[config.mk]
export PLATFORM = ihp-sg13g2
export DESIGN_NAME = io_bridge
export DESIGN_NICKNAME = d
export VERILOG_FILES = /design/src/rtl/io_bridge_pkg.sv /design/src/rtl/io_bridge_debounce.sv /design/src/rtl/io_bridge.sv
export SDC_FILE = /design/constraint.sdc
export NUM_CORES = 1
export LEC_CHECK = 0
export ABC_AREA = 1
export BUFFER_PORTS_ARGS = -buffer_cell sg13g2_buf_2
export CORE_ASPECT_RATIO = 1.5
export CORE_MARGIN = 20
export CORE_UTILIZATION = 35
export CTS_CLUSTER_SIZE = 5
export DETAILED_ROUTE_END_ITERATION = 10
export HOLD_SLACK_MARGIN = 0.08
export PLACE_DENSITY = 0.51
export SLEW_MARGIN = 20
export SYNTH_ARGS = -nofsm -noshare
export SYNTH_HDL_FRONTEND = slang
export SYNTH_SLANG_ARGS = --single-unit
[constraint.sdc]
create_clock -name clk_i -period 1.4 [get_ports clk_i]
set_input_delay 0.14 -clock clk_i [delete_from_list [all_inputs] [get_ports clk_i]]
set_output_delay 0.14 -clock clk_i [all_outputs]
set_load 0.1 [all_outputs]
[src/rtl/io_bridge_pkg.sv]
// rtl/io_bridge_pkg.sv - shared constants, keypad FSM states and key lookup for io_bridge
package io_bridge_pkg;

    localparam logic [1:0] ADDR_SW  = 2'd0;
    localparam logic [1:0] ADDR_KEY = 2'd1;
    localparam logic [1:0] ADDR_LED = 2'd2;

    localparam int KEY_VALID_BIT = 31;
    localparam int KEY_OVR_BIT   = 30;

    typedef enum logic [1:0] {
        KB_SCAN     = 2'd0,
        KB_PRESS_DB = 2'd1,
        KB_HELD     = 2'd2,
        KB_REL_DB   = 2'd3
    } kb_state_t;

    function automatic logic [1:0] onehot_idx(input logic [3:0] v);
        logic [1:0] idx;
        case (v)
            4'b0010: idx = 2'd1;
            4'b0100: idx = 2'd2;
            4'b1000: idx = 2'd3;
            default: idx = 2'd0;
        endcase
        return idx;
    endfunction

    function automatic logic [3:0] key_map(input logic [1:0] row, input logic [1:0] col);
        logic [3:0] code;
        case ({row, col})
            4'h0: code = 4'h1;
            4'h1: code = 4'h2;
            4'h2: code = 4'h3;
            4'h3: code = 4'hA;
            4'h4: code = 4'h4;
            4'h5: code = 4'h5;
            4'h6: code = 4'h6;
            4'h7: code = 4'hB;
            4'h8: code = 4'h7;
            4'h9: code = 4'h8;
            4'hA: code = 4'h9;
            4'hB: code = 4'hC;
            4'hC: code = 4'hE;
            4'hD: code = 4'h0;
            4'hE: code = 4'hF;
            default: code = 4'hD;
        endcase
        return code;
    endfunction

endpackage

[src/rtl/io_bridge_debounce.sv]
// rtl/io_bridge_debounce.sv - 2-flop synchroniser plus stable-count debouncer
module io_debounce #(
    parameter int W       = 1,
    parameter int DEB_CYC = 2
) (
    input  logic         clk_i,
    input  logic         rst_n_i,
    input  logic [W-1:0] din_i,
    output logic [W-1:0] dout_o
);

    localparam int CNT_W = $clog2(DEB_CYC + 1);

    logic [W-1:0]     r_sync1;
    logic [W-1:0]     r_sync2;
    logic [W-1:0]     r_prev;
    logic [W-1:0]     r_out;
    logic [CNT_W-1:0] r_cnt;

    // r_prev lags r_sync2 by one cycle so any change restarts the stable count.
    always_ff @(posedge clk_i) begin
        if (!rst_n_i) begin
            r_sync1 <= '0;
            r_sync2 <= '0;
            r_prev  <= '0;
            r_out   <= '0;
            r_cnt   <= '0;
        end else begin
            r_sync1 <= din_i;
            r_sync2 <= r_sync1;
            r_prev  <= r_sync2;
            if (r_sync2 == r_out) begin
                r_cnt <= '0;
            end else if (r_sync2 != r_prev) begin
                r_cnt <= CNT_W'(1);
            end else if (r_cnt >= CNT_W'(DEB_CYC - 1)) begin
                r_out <= r_sync2;
                r_cnt <= '0;
            end else begin
                r_cnt <= r_cnt + 1'b1;
            end
        end
    end

    assign dout_o = r_out;

endmodule

[src/rtl/io_bridge.sv]
// rtl/io_bridge.sv - memory-mapped switch, scanned keypad and LED peripheral
module io_bridge
    import io_bridge_pkg::*;
#(
    parameter int SW_W      = 24,
    parameter int LED_W     = 24,
    parameter int MODE_W    = 4,
    parameter int TEST_MODE = 2,
    parameter int SCAN_CYC  = 1000,
    parameter int DEB_CYC   = 20000
) (
    input  logic              clk_i,
    input  logic              rst_n_i,
    input  logic [SW_W-1:0]   switch_i,
    input  logic [3:0]        kb_col_i,
    output logic [3:0]        kb_row_o,
    output logic [LED_W-1:0]  led_o,
    input  logic [MODE_W-1:0] mode_i,
    input  logic [1:0]        io_addr_i,
    input  logic              io_rd_i,
    input  logic              io_wr_i,
    input  logic [31:0]       io_wdata_i,
    output logic [31:0]       io_rdata_o
);

    localparam int LO_W   = LED_W - MODE_W;
    localparam int SCAN_W = $clog2(SCAN_CYC + 1);
    localparam int DEB_W  = $clog2(DEB_CYC + 1);

    logic [SW_W-1:0] w_sw;

    io_debounce #(
        .W       (SW_W),
        .DEB_CYC (DEB_CYC)
    ) u_sw_deb (
        .clk_i   (clk_i),
        .rst_n_i (rst_n_i),
        .din_i   (switch_i),
        .dout_o  (w_sw)
    );

    logic [3:0]        r_col_s1;
    logic [3:0]        r_col_s2;
    logic [3:0]        w_col;
    logic              w_col_onehot;
    kb_state_t         r_state;
    kb_state_t         w_state_nxt;
    logic [3:0]        r_row;
    logic [3:0]        r_cap_col;
    logic [SCAN_W-1:0] r_scan_cnt;
    logic [DEB_W-1:0]  r_deb_cnt;
    logic              w_rotate;
    logic              w_capture;
    logic              w_deb_inc;
    logic              w_key_evt;
    logic              r_key_valid;
    logic              r_key_ovr;
    logic [3:0]        r_key_code;
    logic              w_rd_key;
    logic              w_test;
    logic              r_was_test;
    logic [LO_W-1:0]   r_led;
    logic [LO_W-1:0]   w_led_lo;
    logic              w_unused_wdata;

    assign w_col        = r_col_s2;
    assign w_col_onehot = (w_col != 4'b0) && ((w_col & (w_col - 4'd1)) == 4'b0);
    assign w_rd_key     = io_rd_i && (io_addr_i == ADDR_KEY);
    assign w_test       = (mode_i == MODE_W'(TEST_MODE));

    always_comb begin
        w_state_nxt = r_state;
        w_rotate    = 1'b0;
        w_capture   = 1'b0;
        w_deb_inc   = 1'b0;
        w_key_evt   = 1'b0;
        case (r_state)
            KB_SCAN: begin
                if (w_col_onehot) begin
                    w_capture   = 1'b1;
                    w_state_nxt = KB_PRESS_DB;
                end else if (r_scan_cnt == SCAN_W'(SCAN_CYC - 1)) begin
                    w_rotate = 1'b1;
                end
            end
            KB_PRESS_DB: begin
                if (w_col != r_cap_col) begin
                    w_state_nxt = KB_SCAN;
                end else if (r_deb_cnt == DEB_W'(DEB_CYC - 1)) begin
                    w_state_nxt = KB_HELD;
                    w_key_evt   = 1'b1;
                end else begin
                    w_deb_inc = 1'b1;
                end
            end
            KB_HELD: begin
                if (w_col == 4'b0) begin
                    w_state_nxt = KB_REL_DB;
                end
            end
            KB_REL_DB: begin
                if (w_col != 4'b0) begin
                    w_state_nxt = KB_HELD;
                end else if (r_deb_cnt == DEB_W'(DEB_CYC - 1)) begin
                    w_state_nxt = KB_SCAN;
                end else begin
                    w_deb_inc = 1'b1;
                end
            end
            default: w_state_nxt = KB_SCAN;
        endcase
    end

    always_ff @(posedge clk_i) begin
        if (!rst_n_i) begin
            r_state <= KB_SCAN;
        end else begin
            r_state <= w_state_nxt;
        end
    end

    // Row stays frozen outside SCAN, so rotation resumes from the captured row.
    always_ff @(posedge clk_i) begin
        if (!rst_n_i) begin
            r_col_s1   <= '0;
            r_col_s2   <= '0;
            r_row      <= 4'b0001;
            r_cap_col  <= '0;
            r_scan_cnt <= '0;
            r_deb_cnt  <= '0;
        end else begin
            r_col_s1  <= kb_col_i;
            r_col_s2  <= r_col_s1;
            r_deb_cnt <= w_deb_inc ? r_deb_cnt + 1'b1 : '0;
            if (r_state == KB_SCAN && !w_capture && !w_rotate) begin
                r_scan_cnt <= r_scan_cnt + 1'b1;
            end else begin
                r_scan_cnt <= '0;
            end
            if (w_rotate) begin
                r_row <= {r_row[2:0], r_row[3]};
            end
            if (w_capture) begin
                r_cap_col <= w_col;
            end
        end
    end

    // A key event on the same edge as a key-register read wins and clears overrun.
    always_ff @(posedge clk_i) begin
        if (!rst_n_i) begin
            r_key_valid <= 1'b0;
            r_key_ovr   <= 1'b0;
            r_key_code  <= '0;
        end else if (w_key_evt) begin
            r_key_code  <= key_map(onehot_idx(r_row), onehot_idx(r_cap_col));
            r_key_valid <= 1'b1;
            r_key_ovr   <= w_rd_key ? 1'b0 : (r_key_ovr | r_key_valid);
        end else if (w_rd_key) begin
            r_key_valid <= 1'b0;
            r_key_ovr   <= 1'b0;
        end
    end

    always_ff @(posedge clk_i) begin
        if (!rst_n_i) begin
            r_was_test <= 1'b0;
            r_led      <= '0;
        end else begin
            r_was_test <= w_test;
            if (r_was_test && !w_test) begin
                r_led <= '0;
            end else if (io_wr_i && io_addr_i == ADDR_LED && !w_test) begin
                r_led <= io_wdata_i[LO_W-1:0];
            end
        end
    end

    assign w_led_lo       = w_test ? {LO_W{1'b1}} : r_led;
    assign led_o          = {mode_i, w_led_lo};
    assign kb_row_o       = r_row;
    assign w_unused_wdata = ^io_wdata_i[31:LO_W];

    always_comb begin
        io_rdata_o = '0;
        case (io_addr_i)
            ADDR_SW:  io_rdata_o[SW_W-1:0] = w_sw;
            ADDR_KEY: begin
                io_rdata_o[KEY_VALID_BIT] = r_key_valid;
                io_rdata_o[KEY_OVR_BIT]   = r_key_ovr;
                io_rdata_o[3:0]           = r_key_code;
            end
            ADDR_LED: io_rdata_o[LO_W-1:0] = r_led;
            default:  io_rdata_o = '0;
        endcase
    end

endmodule

[ihp-sg13g2_excerpts/config.mk]
# From ihp-sg13g2/config.mk (excerpt)
# A value set with ?= is a default, which the design's own settings replace.
export DONT_USE_CELLS += \
sg13g2_lgcp_1 \
sg13g2_sighold \
sg13g2_slgcp_1 \
sg13g2_dfrbp_2
export MIN_ROUTING_LAYER    ?= Metal2
export MAX_ROUTING_LAYER    ?= Metal5
[ihp-sg13g2_excerpts/tech.lef]
# From ihp-sg13g2/lef/sg13g2_tech.lef (excerpt)
LAYER Metal2
  TYPE ROUTING ;
  DIRECTION VERTICAL ;
  PITCH 0.48 ;
  WIDTH 0.20 ;
END Metal2
LAYER Metal3
  TYPE ROUTING ;
  DIRECTION HORIZONTAL ;
  PITCH 0.42 ;
  WIDTH 0.20 ;
END Metal3
LAYER Metal4
  TYPE ROUTING ;
  DIRECTION VERTICAL ;
  PITCH 0.48 ;
  WIDTH 0.20 ;
END Metal4
LAYER Metal5
  TYPE ROUTING ;
  DIRECTION HORIZONTAL ;
  PITCH 0.42 ;
  WIDTH 0.20 ;
END Metal5
# From ihp-sg13g2/lef/sg13g2_stdcell.lef (excerpt)
SITE CoreSite
  CLASS CORE ;
  SIZE 0.48 BY 3.78 ;
END CoreSite
[ihp-sg13g2_excerpts/setRC.tcl]
# From ihp-sg13g2/setRC.tcl (excerpt)
# Resistance in kohm and capacitance in pF, per um of wire. Final timing uses extracted values instead.
set_layer_rc -layer Metal2 -resistance 2.53519E-03 -capacitance 1.69121E-04
set_layer_rc -layer Metal3 -resistance 1.54329E-03 -capacitance 1.82832E-04
set_layer_rc -layer Metal4 -resistance 6.31424E-04 -capacitance 1.66454E-04
set_layer_rc -layer Metal5 -resistance 6.84051E-04 -capacitance 8.57431E-05
set_wire_rc -signal -resistance 2.07259E-03 -capacitance 1.73072E-04
set_wire_rc -clock -resistance 2.48603E-03 -capacitance 1.44812E-04
[ihp-sg13g2_excerpts/cells.lib]
/* Parts of the Liberty data used for synthesis and timing (excerpt, values as in the source).
   Cells: for some kinds of gate, the type with the most instances after synthesis (run 1). Some
   cells of the worst setup path after synthesis (run 1) are included. Some of that path's arcs have
   their delay table, with only the index points near the path's slews and loads. The other tables
   are samples, cut to their first index points. Other cells, attributes and tables are omitted. */
/* ihp-sg13g2/lib/sg13g2_stdcell_typ_1p20V_25C.lib */
library (sg13g2_stdcell_typ_1p20V_25C) {
  delay_model : table_lookup;
  capacitive_load_unit (1,pf);
  leakage_power_unit : "1pW";
  time_unit : "1ns";
  voltage_unit : "1V";
  input_threshold_pct_fall : 50;
  input_threshold_pct_rise : 50;
  nom_temperature : 25;
  nom_voltage : 1.2;
  output_threshold_pct_fall : 50;
  output_threshold_pct_rise : 50;
  slew_lower_threshold_pct_fall : 20;
  slew_lower_threshold_pct_rise : 20;
  slew_upper_threshold_pct_fall : 80;
  slew_upper_threshold_pct_rise : 80;
  operating_conditions (sg13g2_stdcell_typ_1p20V_25C) {
    process : 1;
    temperature : 25;
    voltage : 1.2;
  }
  power_lut_template (POWER_7x7ds1) {
    variable_1 : input_transition_time;
    variable_2 : total_output_net_capacitance;
  }
  lu_table_template (TIMING_DELAY_7x7ds1) {
    variable_1 : input_net_transition;
    variable_2 : total_output_net_capacitance;
  }
  power_lut_template (passive_POWER_7x1ds1) {
    variable_1 : input_transition_time;
  }
  cell (sg13g2_buf_1) {
    area : 7.2576;
    pin (X) {
      direction : "output";
      function : "A";
      timing () {
        related_pin : "A";
        timing_sense : positive_unate;
        timing_type : combinational;
        cell_fall (TIMING_DELAY_7x7ds1) {
          index_1 ("0.0186, 0.0966");
          index_2 ("0.0234, 0.039");
          values ( \
            "0.107891, 0.142774", \
            "0.142136, 0.177085" \
          );
        }
      }
    }
    pin (A) {
      direction : "input";
      capacitance : 0.00226339;
    }
  }
  cell (sg13g2_dfrbpq_1) {
    area : 48.9888;
    cell_leakage_power : 510.516;
    pin (Q) {
      direction : "output";
      function : "IQ";
    }
    pin (CLK) {
      direction : "input";
      capacitance : 0.00276968;
      internal_power () {
        rise_power (passive_POWER_7x1ds1) {
          index_1 ("0.0186, 0.0966");
          values ( \
            "0.0110468, 0.0106605" \
          );
        }
      }
    }
    pin (D) {
      direction : "input";
      capacitance : 0.00141962;
    }
    pin (RESET_B) {
      direction : "input";
      capacitance : 0.00508666;
    }
    ff (IQ,IQN) {
      clear : "RESET_B'";
      clocked_on : "CLK";
      next_state : "D";
    }
  }
  cell (sg13g2_inv_1) {
    area : 5.4432;
    cell_leakage_power : 63.0032;
    pin (Y) {
      direction : "output";
      function : "!(A)";
      timing () {
        related_pin : "A";
        timing_sense : negative_unate;
        timing_type : combinational;
        cell_fall (TIMING_DELAY_7x7ds1) {
          index_1 ("0.0966, 0.174, 0.3294");
          index_2 ("0.001, 0.0234, 0.039");
          values ( \
            "0.0396842, 0.11785, 0.155482", \
            "0.0504068, 0.151895, 0.196172", \
            "0.0639681, 0.20284, 0.259958" \
          );
        }
      }
    }
    pin (A) {
      direction : "input";
      capacitance : 0.00286745;
    }
  }
  cell (sg13g2_nand2_1) {
    area : 7.2576;
    cell_leakage_power : 81.2456;
    pin (Y) {
      direction : "output";
      function : "!(A*B)";
      internal_power () {
        related_pin : "B";
        rise_power (POWER_7x7ds1) {
          index_1 ("0.0186, 0.0966");
          index_2 ("0.001, 0.0234");
          values ( \
            "0.00191815, 0.00206323", \
            "0.00176814, 0.00192937" \
          );
        }
      }
    }
    pin (A) {
      direction : "input";
      capacitance : 0.00288593;
    }
    pin (B) {
      direction : "input";
      capacitance : 0.00297812;
    }
  }
  cell (sg13g2_nor2_1) {
    area : 7.2576;
    cell_leakage_power : 82.9235;
    pin (Y) {
      direction : "output";
      function : "!(A+B)";
      timing () {
        related_pin : "A";
        timing_sense : negative_unate;
        timing_type : combinational;
        cell_rise (TIMING_DELAY_7x7ds1) {
          index_1 ("0.0186, 0.0966");
          index_2 ("0.001, 0.0234, 0.039");
          values ( \
            "0.0419479, 0.172917, 0.262696", \
            "0.0656106, 0.20404, 0.294121" \
          );
        }
      }
    }
    pin (A) {
      direction : "input";
      capacitance : 0.00304068;
    }
    pin (B) {
      direction : "input";
      capacitance : 0.00291906;
    }
  }
  cell (sg13g2_o21ai_1) {
    area : 9.072;
    pin (Y) {
      direction : "output";
      function : "!((A1+A2)*B1)";
      timing () {
        related_pin : "A2";
        timing_sense : negative_unate;
        timing_type : combinational;
        cell_rise (TIMING_DELAY_7x7ds1) {
          index_1 ("0.0186, 0.0966, 0.174, 0.3294");
          index_2 ("0.039, 0.0648, 0.108");
          values ( \
            "0.323736, 0.501108, 0.797254", \
            "0.359716, 0.537206, 0.834034", \
            "0.394957, 0.572486, 0.869307", \
            "0.466028, 0.646014, 0.942668" \
          );
        }
      }
    }
    pin (A1) {
      direction : "input";
      capacitance : 0.00337155;
    }
    pin (A2) {
      direction : "input";
      capacitance : 0.0033406;
    }
    pin (B1) {
      direction : "input";
      capacitance : 0.00320963;
    }
  }
}
* Use of the excerpt's cells after synthesis (run 1)
Instances and area:
- nand2_1 | number 218, total area 1582.2 µm²
- dfrbpq_1 | number 181, total area 8867.0 µm²
- inv_1 | number 176, total area 958.0 µm²
- nor2_1 | number 120, total area 870.9 µm²
- o21ai_1 | number 53, total area 480.8 µm²
- buf_1 | number 40, total area 290.3 µm²
- other types (23) | number 230, total area 2429.3 µm²
- total | number 1018, total area 15478.5 µm²

* Worst setup path after synthesis (run 1), arc by arc
OpenSTA, ideal clock, no wires.
Start of the path: path kind input port to output port, input arrival 0.1400 ns
Arc by arc:
- nor2_1 | pins A->Y, edges fall->rise, input transition 0.0000 ns, load capacitance 0.0146 pF, arc delay 0.1149 ns, arrival at the output 0.2549 ns
- inv_1 | pins A->Y, edges rise->fall, input transition 0.1356 ns, load capacitance 0.0045 pF, arc delay 0.0590 ns, arrival at the output 0.3139 ns
- buf_1 | pins A->X, edges fall->fall, input transition 0.0411 ns, load capacitance 0.0315 pF, arc delay 0.1360 ns, arrival at the output 0.4499 ns
- o21ai_1 | pins A2->Y, edges fall->rise, input transition 0.1042 ns, load capacitance 0.1000 pF, arc delay 0.7825 ns, arrival at the output 1.2324 ns
End of the path: data arrival time 1.2324 ns, required time 1.2600 ns, path slack 0.0276 ns

==> flow_summary.json, run 1 <==
{
  "cp-start-kind": "register",
  "violations": "max-fanout violations",
  "io_pins": 130,
  "min_period_over_period": 0.994,
  "design.core.area_um2": 43400,
  "die_x_um": 212,
  "drt-vias-per-instance": 4.57,
  "rows": 67,
  "hpwlAfterDp_um": 23500,
  "vias": 6871,
  "skew_ns": 0.00555,
  "drt-initial-drc-count": 267,
  "ys_seq_area_frac": 0.573,
  "ant_nets": 0,
  "holdCritPathClass": "in -> reg",
  "port_buffers": 111,
  "area_growth_pct": 39.5,
  "placed_cells": 1383,
  "end_kind": "register",
  "grt_use_total": 0.0648,
  "fin_hold_ws_ns": 0.132,
  "place_area_um2": 18800,
  "nets": 1564,
  "maxSlewViolCount": 0,
  "cp.arrival_ns": 1.65,
  "antenna_found_initial": 0,
  "synth.distinct_cells": 29,
  "tap_cells": 0,
  "path_max_fanout": 8,
  "grt_pass1_vias": 7279,
  "grt_pass1_wl_um": 47000,
  "ys_warn_count": 1,
  "synth_seq_cells": 181,
  "cts.sinks": 181,
  "drc": 0,
  "clock_latency_ns": 0.38,
  "fanout_violations": 1,
  "finalHoldViolCount": 0,
  "relSlewSlack": 0.874,
  "final_area_um2": 21600,
  "setup.worst_path.class": "reg -> reg",
  "avgRoutedWirePerCell_um": 19.8,
  "num_antenna_cells": 0,
  "clk_pin_slew_ns": 0.03,
  "die-area_um2": 63000,
  "die_h_um": 298,
  "cts_tree": "built",
  "max_freq_mhz": 719,
  "grt_max_degree": 17,
  "cp.required_ns": 1.66,
  "synth_cells": 1018,
  "setup_viol_count_final": 0,
  "ir_drop_mv": 57.2,
  "gr-total-overflow": 0,
  "cts_max_path_buffers": 3,
  "syn_area_um2": 15500,
  "status": "finished with violations",
  "place_congestion": 0.522,
  "powerDensity_nw_per_um2": 612,
  "first_pass_iters": 4,
  "rsz0062_at_grt": "true",
  "cts_root_buf": "buf_8",
  "worst_pin_slew_ns": 0.315,
  "numCtsBuffers": 49,
  "leakage_nw": 1470,
  "drt_wl_total_um": 29700,
  "finalNonFillerCells": 1503,
  "h-tree-depth": 5,
  "layout-drive-gt1-share": 0.178,
  "syn_area_per_cell_um2": 15.2,
  "initial_core_util": 0.357,
  "period_minus_slack_ns": 1.39,
  "maxCapViolations": 0
}
worst max-delay path, stage by stage (launching register included):
cell and delay, ns:
dfrbpq_1 0.23, xor2_1 0.14, nor4_2 0.17, nand2_2 0.09, nor2_2 0.07, nand3_1 0.16, buf_2 0.16, buf_8 0.10
buf_1 0.07, nor2_1 0.05, nor2_1 0.04
power by group:
group          total (mW)  switching, mW  internal (mW)
sequential           7.25         0.0686           7.18
clock                5.05           1.64           3.41
combinational       0.907          0.573          0.333
cell type report:
cell class                 count  area [um^2]
sequential                   181         8900
tie                          187         1360
multi-input combinational    612         5460
clock buffer                  49         1500
fill                        2636        21800
timing repair buffer         287         3340
clock inverter                11         59.9
inverter                     176          963
kinds of logic (layout without fill, tap and decap cells):
group                     after synthesis  after routing  share of synthesized area
xor gates and xnor gates               44             44                     0.0413
DFF                                   181            181                      0.573
and+or+nand+nor                       463            463                      0.237
AOI/OAI and AO/OA                     105            105                     0.0626
buffers and inverters                 223            523                     0.0858
other                                   2            187                   0.000938
layer usage:
metal | up-vias | wire length, um | track usage
Metal1 | 4026 | - | -
Metal2 | 2797 | 18600 | 0.181
Metal3 | 48 | 10900 | 0.0887
Metal4 | 0 | 268 | 0
Metal5 | - | 0 | 0
synthesized netlist by cell type:
cell type | number | area [um^2]
nor2_1 | 120 | 871
nor2b_1 | 11 | 99.8
a221oi_1 | 1 | 14.5
buf_1 | 40 | 290
o21ai_1 | 53 | 481
xor2_1 | 13 | 189
nor2_2 | 1 | 10.9
inv_1 | 176 | 958
a22oi_1 | 4 | 43.4
nand3_1 | 24 | 218
xnor2_1 | 31 | 450
nand2_2 | 5 | 54.4
nor4_1 | 4 | 43.5
nor3_1 | 41 | 372
nor2b_2 | 4 | 50.8
nand2_1 | 218 | 1580
nor3_2 | 4 | 65.3
nand4_1 | 5 | 54.4
buf_2 | 4 | 36.3
buf_4 | 3 | 43.5
nand3b_1 | 1 | 12.7
and2_1 | 3 | 27.2
tielo | 1 | 7.26
dfrbpq_1 | 181 | 8870
or2_1 | 1 | 9.07
a21o_1 | 1 | 12.7
a21oi_1 | 46 | 417
tiehi | 1 | 7.26
nand2b_1 | 21 | 191
metrics by stage:
step                utilization  TNS, ns  worst slack [ns]  power (mW)
finish                    0.497        0           0.00906        13.2
CTS                       0.489  -0.0909           -0.0171        13.3
floorplan                     -        0            0.0276        7.84
detailed placement        0.433    -2.10           -0.0933        8.10
global route              0.497    -1.91           -0.0981        13.6
global placement          0.433    -2.10           -0.0960        8.10
registers in the layout (all words and copies together) (netlist names):
name	count
u_sw_deb.r_prev	24
r_col_s1	4
r_scan_cnt	10
r_deb_cnt	15
r_was_test	1
r_key_valid	1
r_col_s2	4
u_sw_deb.r_sync1	24
u_sw_deb.dout_o	24
u_sw_deb.r_cnt	15
r_key_ovr	1
r_key_code	4
r_state	2
kb_row_o	4
r_cap_col	4
u_sw_deb.r_sync2	24
r_led	20
worst paths after layout:
check	slack [ns]	cells past startpoint	endpoint	from
setup / recovery	0.009	10	u_sw_deb.dout_o[7]$_SDFFE_PN0P_	u_sw_deb.r_sync2[0]$_SDFF_PN0_
hold / removal	0.13	4	r_key_valid$_SDFFE_PN0P_	io_addr_i[0]
setup reg to reg	0.009	10	u_sw_deb.dout_o[7]$_SDFFE_PN0P_	u_sw_deb.r_sync2[0]$_SDFF_PN0_
hold reg to reg	0.25	2	u_sw_deb.r_sync2[17]$_SDFF_PN0_	u_sw_deb.r_sync1[17]$_SDFF_PN0_
cells in the final DEF, fill, tap and decap left out, types with 10 or more instances in the layout:
cell / instances
nand2_1: 198
inv_1: 184
tiehi: 181
dfrbpq_1: 163
buf_2: 113
nor2_1: 107
buf_1: 97
o21ai_1: 53
dlygate4sd3_1: 50
a21oi_1: 45
buf_8: 43
nor3_1: 34
xnor2_1: 31
buf_16: 26
nand2_2: 25
nand3_1: 24
nand2b_1: 20
dfrbpq_2: 18
nor2_2: 14
xor2_1: 13
nor3_2: 11
nor2b_1: 10
timing repair:
action,4_1_cts,5_1_grt
setup endpoints to repair,36,52
setup buffers,1,9
pin swaps,3,21
hold buffers,50,0
gates resized for setup,16,60
hold endpoints to repair,51,0
(Power assumes the default switching activity.)
==> run 2: changes to the inputs <==
CORE_UTILIZATION = 29   (was 35)
PLACE_DENSITY = not set   (was 0.51)
==> run 2 against run 1 <==
First-iteration DRC count is 20% lower. Largest cell class unchanged. Clock-buffer cell count stayed put. Maximum frequency is 0.57% lower. Utilization shrank 7.5 points. Worst hold slack gained 0.019 ns. Die area grew 17%. Sequential share of layout area decreased by 1.3 points. Sequential cell count unchanged. The run still ends with max-fanout violations unresolved. Critical path type unchanged. Clock skew increased by 0.0023 ns.
==> flow_summary.json, run 2 (synthesis results as in run 1) <==
{
  "status": "finished with violations",
  "violations": "max-fanout violations",
  "leakage_nw": 2050,
  "final_common_cell": "nand2_1",
  "final_util": 0.423,
  "ir_drop_mv": 9.99,
  "port_buffers": 111,
  "maxCapViolations": 0,
  "cp-start-kind": "register",
  "holdPathStages": 4,
  "rsz0062_at_grt": "true",
  "period_minus_slack_ns": 1.40,
  "switchingPower_mw": 2.58,
  "intPower_mw": 12.6,
  "relSlewSlack": 0.873,
  "h-tree-depth": 5,
  "cp.required_ns": 1.57,
  "powerDensity_nw_per_um2": 683,
  "dr_wl_metal3_um": 11900,
  "finalHoldViolCount": 0,
  "die_x_um": 229,
  "grt_max_degree": 17,
  "finalNonFillerCells": 1498,
  "layout-drive-gt1-share": 0.161,
  "p_comb_frac": 0.059,
  "cts_root_buf": "buf_16",
  "tap_cells": 0,
  "dr_wl_metal4_um": 524,
  "avgRoutedWirePerCell_um": 20.5,
  "r2r-end": "u_sw_deb.dout_o[16]$_SDFFE_PN0P_",
  "ant_nets": 0,
  "antenna_found_initial": 0,
  "rows": 74,
  "fanout_violations": 1,
  "initial_core_util": 0.294,
  "place_congestion": 0.505,
  "hpwlAfterDp_um": 24200,
  "regArea_um2": 8890,
  "fin_hold_ws_ns": 0.150,
  "cts.sinks": 181,
  "drt-initial-drc-count": 214,
  "drc": 0,
  "min_period_over_period": 0.999,
  "cts_tree": "built",
  "holdCritPathClass": "in -> reg",
  "drt_wl_total_um": 30700,
  "r2r_start": "u_sw_deb.r_sync2[5]$_SDFF_PN0_",
  "cp.arrival_ns": 1.57,
  "grt_pass1_vias": 7150,
  "clkPwrFrac": 0.463,
  "setup.worst_path.class": "reg -> reg",
  "numCtsBuffers": 49,
  "io_pins": 130,
  "path_max_fanout": 8,
  "r2r_slack_ns": 0.001,
  "nets": 1559,
  "grt_use_total": 0.0559,
  "skew_ns": 0.00789,
  "gr-total-overflow": 0,
  "rr_worst_depth": 10,
  "setup.worst_path.end": "u_sw_deb.dout_o[16]$_SDFFE_PN0P_",
  "drt-metal2-wl_um": 18200,
  "clk_pin_slew_ns": 0.02,
  "area_growth_pct": 43.8,
  "tns_ns": 0,
  "placed_cells": 1365,
  "end_kind": "register",
  "first_pass_iters": 4,
  "final_cell_mix": "209 x nand2_1, 184 x inv_1, 181 x tiehi",
  "die-area_um2": 73800,
  "worst_pin_slew_ns": 0.319,
  "swShare": 0.170,
  "design.core.area_um2": 52600,
  "vias": 7080,
  "num_antenna_cells": 0,
  "multi_input_area_um2": 5400,
  "grt_pass1_wl_um": 47100,
  "maxSlewViolCount": 0,
  "max_freq_mhz": 715,
  "crit_start": "u_sw_deb.r_sync2[5]$_SDFF_PN0_",
  "fill_cells": 3202,
  "clock_latency_ns": 0.29,
  "drt-vias-per-instance": 4.73,
  "p_seq_frac": 0.478,
  "die_h_um": 323,
  "setup_viol_count_final": 0,
  "min_from": "mode_i[2]",
  "cts_max_path_buffers": 3
}
run 2: changes by cell type in the layout (fill, tap and decap cells not counted), sizes merged:
| cell | delta |
|---|---|
| buf | -7 |
| dlygate4sd3 | +2 |
run 2: timing repair:
action | 4_1_cts | 5_1_grt
resized for setup | 13 | 45
endpoints found under the hold margin | 49 | 0
endpoints found under the setup margin | 29 | 58
hold buffers | 52 | 0
setup buffers | 0 | 21
pin swaps | 1 | 21
run 2: worst min path at each step:
stage / to / slack (ns)
2_1_floorplan: r_col_s1[0]$_SDFF_PN0_ / 0.22
3_3_place_gp: u_sw_deb.r_sync2[18]$_SDFF_PN0_ / 0.25
3_5_place_dp: u_sw_deb.r_sync2[9]$_SDFF_PN0_ / 0.24
4_1_cts: r_was_test$_SDFF_PN0_ / 0.11
5_1_grt: r_was_test$_SDFF_PN0_ / 0.13
6_report: r_was_test$_SDFF_PN0_ / 0.15
run 2: area by class of cell:
cell class,count,area share
Sequential cell,181,0.399
Multi-Input combinational cell,612,0.243
Timing Repair Buffer,282,0.151
Clock buffer,49,0.0999
Tie cell,187,0.0610
Inverter,176,0.0433
Clock inverter,11,0.00269
run 2: routing by layer:
layer   global-route usage  share of wire  vias up
Metal1                   -              -     4016
Metal2               0.150           0.59     2975
Metal3              0.0807           0.39       89
Metal4                   0          0.017        0
Metal5                   0              0        -
run 2: power groups by stage:
stage / clock network, mW / registers, mW / logic (mW)
after floorplan: 0 / 7.28 / 0.560
after CTS: 7.13 / 7.26 / 0.888
after global placement: 0 / 7.30 / 0.780
after detailed placement: 0 / 7.31 / 0.789
after global routing: 7.37 / 7.27 / 0.988
final: 7.03 / 7.26 / 0.904
run 2: worst max-delay path, stage by stage, from the launching register on:
cell      delay [ns]
dfrbpq_1        0.22
xor2_1          0.13
nor4_1          0.21
nand2_2         0.09
nor2_2          0.09
nand3_1         0.13
buf_8           0.12
buf_4           0.09
buf_2           0.09
nor2_1          0.06
nor2_1          0.05
run 2: per-stage QoR:
| step | setup slack [ns] | power [mW] | cell area, um^2 |
|---|---|---|---|
| 6_report | 0.00105 | 15.2 | 22300 |
| 5_1_grt | -0.0965 | 15.6 | 22300 |
| 4_1_cts | 0.0000966 | 15.3 | 21900 |
| 3_5_place_dp | -0.0657 | 8.10 | 18700 |
| 3_3_place_gp | -0.0411 | 8.08 | 18700 |
| 2_1_floorplan | 0.0276 | 7.84 | 16800 |
==> run 3: changes to the inputs <==
--- a/config.mk
+++ b/config.mk
@@ -15,2 +15,3 @@
 export HOLD_SLACK_MARGIN = 0.08
+export PLACE_DENSITY = 0.49
 export SLEW_MARGIN = 20
==> constraint.sdc (replaced) <==
create_clock -name clk_i -period 1.4 [get_ports clk_i]
set_input_delay 0 -clock clk_i [delete_from_list [all_inputs] [get_ports clk_i]]
set_output_delay 0 -clock clk_i [all_outputs]
set_load 0.1 [all_outputs]
==> run 3 against run 2 <==
The run still ends with max-fanout violations unresolved. Worst hold slack got worse by 0.060 ns. Sequential share of layout area barely moved. Final cell count up 0.20%. Combinational power barely moved. Utilization shrank 0.069 points. First-iteration DRC count is 25% higher. Clock-buffer cell count stayed put. Setup slack gained 0.019 ns. Via count shrank 1.9%. Sequential cell count is the same. Critical path depth is 1 higher. Sequential power is essentially flat. Largest cell class unchanged. Highest routed layer unchanged.
==> flow_summary.json, run 3 (synthesis results as in run 1) <==
{
  "final_common_cell": "nand2_1",
  "nets": 1562,
  "die_h_um": 323,
  "hpwlAfterDp_um": 24300,
  "area_growth_pct": 43.6,
  "rsz0062_at_grt": "true",
  "final_util": 0.422,
  "violations": "max-fanout violations",
  "grt_use_total": 0.0562,
  "cp.arrival_ns": 1.55,
  "skew_ns": 0.00773,
  "final_cell_mix": "187 x nand2_1, 184 x inv_1, 181 x tiehi",
  "drt_wl_total_um": 30700,
  "end_kind": "register",
  "min_period_over_period": 0.985,
  "cts_root_buf": "buf_16",
  "design.core.area_um2": 52600,
  "swShare": 0.170,
  "numCtsBuffers": 49,
  "drt-initial-drc-count": 268,
  "cts_tree": "built",
  "clock_latency_ns": 0.29,
  "powerDensity_nw_per_um2": 684,
  "p_comb_frac": 0.059,
  "avgRoutedWirePerCell_um": 20.4,
  "port_buffers": 111,
  "drt-metal2-wl_um": 19000,
  "maxCapViolations": 0,
  "cts.sinks": 181,
  "max_freq_mhz": 725,
  "grt_pass1_vias": 7238,
  "switchingPower_mw": 2.59,
  "drt-vias-per-instance": 4.63,
  "io_pins": 130,
  "holdCritPathClass": "in -> reg",
  "die_x_um": 229,
  "initial_core_util": 0.294,
  "gr-total-overflow": 0,
  "tap_cells": 0,
  "clk_pin_slew_ns": 0.02,
  "ant_nets": 0,
  "first_pass_iters": 4,
  "status": "finished with violations",
  "leakage_nw": 2030,
  "intPower_mw": 12.6,
  "cp.required_ns": 1.57,
  "fill_cells": 3312,
  "dr_wl_metal3_um": 11300,
  "ir_drop_mv": 22.4,
  "period_minus_slack_ns": 1.38,
  "h-tree-depth": 5,
  "final_area_um2": 22200,
  "cp-start-kind": "register",
  "maxSlewViolCount": 0,
  "drc": 0,
  "relSlewSlack": 0.876,
  "finalHoldViolCount": 0,
  "grt_pass1_wl_um": 47000,
  "layout-drive-gt1-share": 0.187,
  "p_seq_frac": 0.477,
  "antenna_found_initial": 0,
  "place_area_um2": 18500,
  "vias": 6946,
  "fanout_violations": 1,
  "dr_wl_metal4_um": 367,
  "path_max_fanout": 8,
  "rows": 74,
  "setup_viol_count_final": 0,
  "num_antenna_cells": 0,
  "grt_max_degree": 17,
  "worst_pin_slew_ns": 0.311,
  "setup.worst_path.class": "reg -> reg",
  "place_congestion": 0.497,
  "die-area_um2": 73800,
  "clkPwrFrac": 0.463,
  "cts_max_path_buffers": 3
}
==> run 3: cell types whose count changed in the layout (fill, tap and decap cells not counted), moves of 6 or more <==
cell and change:
buf_4 -6, nand2_2 +22, buf_1 -14, buf_2 +18
nor3_1 -6, buf_8 +11, buf_16 -11, nand2_1 -22
nor3_2 +6
==> run 3: power by group through the flow <==
stage          combinational [mW]  clock [mW]  sequential (mW)
2_1_floorplan               0.560           0             7.28
3_3_place_gp                0.789           0             7.30
3_5_place_dp                0.790           0             7.30
4_1_cts                     0.898        7.15             7.25
5_1_grt                     0.993        7.38             7.26
6_report                    0.902        7.04             7.25
==> run 3: worst paths after layout <==
path / start / depth (start not counted) / slack [ns] / end
hold / removal: rst_n_i / 4 / 0.09 / u_sw_deb.r_prev[5]$_SDFF_PN0_
setup reg to reg: u_sw_deb.r_sync2[3]$_SDFF_PN0_ / 11 / 0.02 / u_sw_deb.dout_o[10]$_SDFFE_PN0P_
hold reg to reg: u_sw_deb.r_sync1[15]$_SDFF_PN0_ / 2 / 0.25 / u_sw_deb.r_sync2[15]$_SDFF_PN0_
setup / recovery: u_sw_deb.r_sync2[3]$_SDFF_PN0_ / 11 / 0.02 / u_sw_deb.dout_o[10]$_SDFFE_PN0P_
==> run 3: timing repair <==
item,4_1_cts,5_1_grt
endpoints found under the hold margin,51,0
setup endpoints to repair,35,49
setup buffers,3,6
resized for setup,29,69
hold buffers,57,0
pin swaps,14,20
==> run 3: critical path, stage by stage (launching register included) <==
cell,delay (ns)
dfrbpq_2,0.19
xnor2_1,0.09
nand4_1,0.18
nor2_1,0.12
nand2_2,0.07
nor2_2,0.06
nand3_1,0.16
buf_8,0.15
buf_1,0.10
nand2_1,0.04
nand2_1,0.05
nor2_1,0.06
==> run 3: per-layer routing <==
metal,GRT usage,vias to the layer above,part of all wire
Metal4,0,0,0.012
Metal5,0,-,0
Metal1,-,4023,-
Metal3,0.0779,52,0.37
Metal2,0.155,2871,0.62
==> run 3: metrics by stage <==
stage                     hold slack, ns  setup TNS, ns  instances  power, mW  worst slack (ns)
final                             0.0905              0       1501       15.2            0.0205
after global routing               0.104          -2.05       1501       15.6           -0.0986
after CTS                         0.0911         -0.970       1495       15.3           -0.0549
after detailed placement           0.150          -2.65       1376       8.09            -0.118
after global placement             0.150          -2.53       1376       8.09            -0.116
after floorplan                   0.0831              0       1203       7.84             0.127
==> run 3: cell type report <==
cell class / instances / area, um^2 / share of cell area
inverters: 176 / 963 / 0.0434
repair buffers: 285 / 3180 / 0.143
tie cells: 187 / 1360 / 0.0611
multi-input cells: 612 / 5560 / 0.250
clock buffers: 49 / 2220 / 0.100
clock inverters: 11 / 59.9 / 0.00269
flip-flops and latches: 181 / 8880 / 0.400
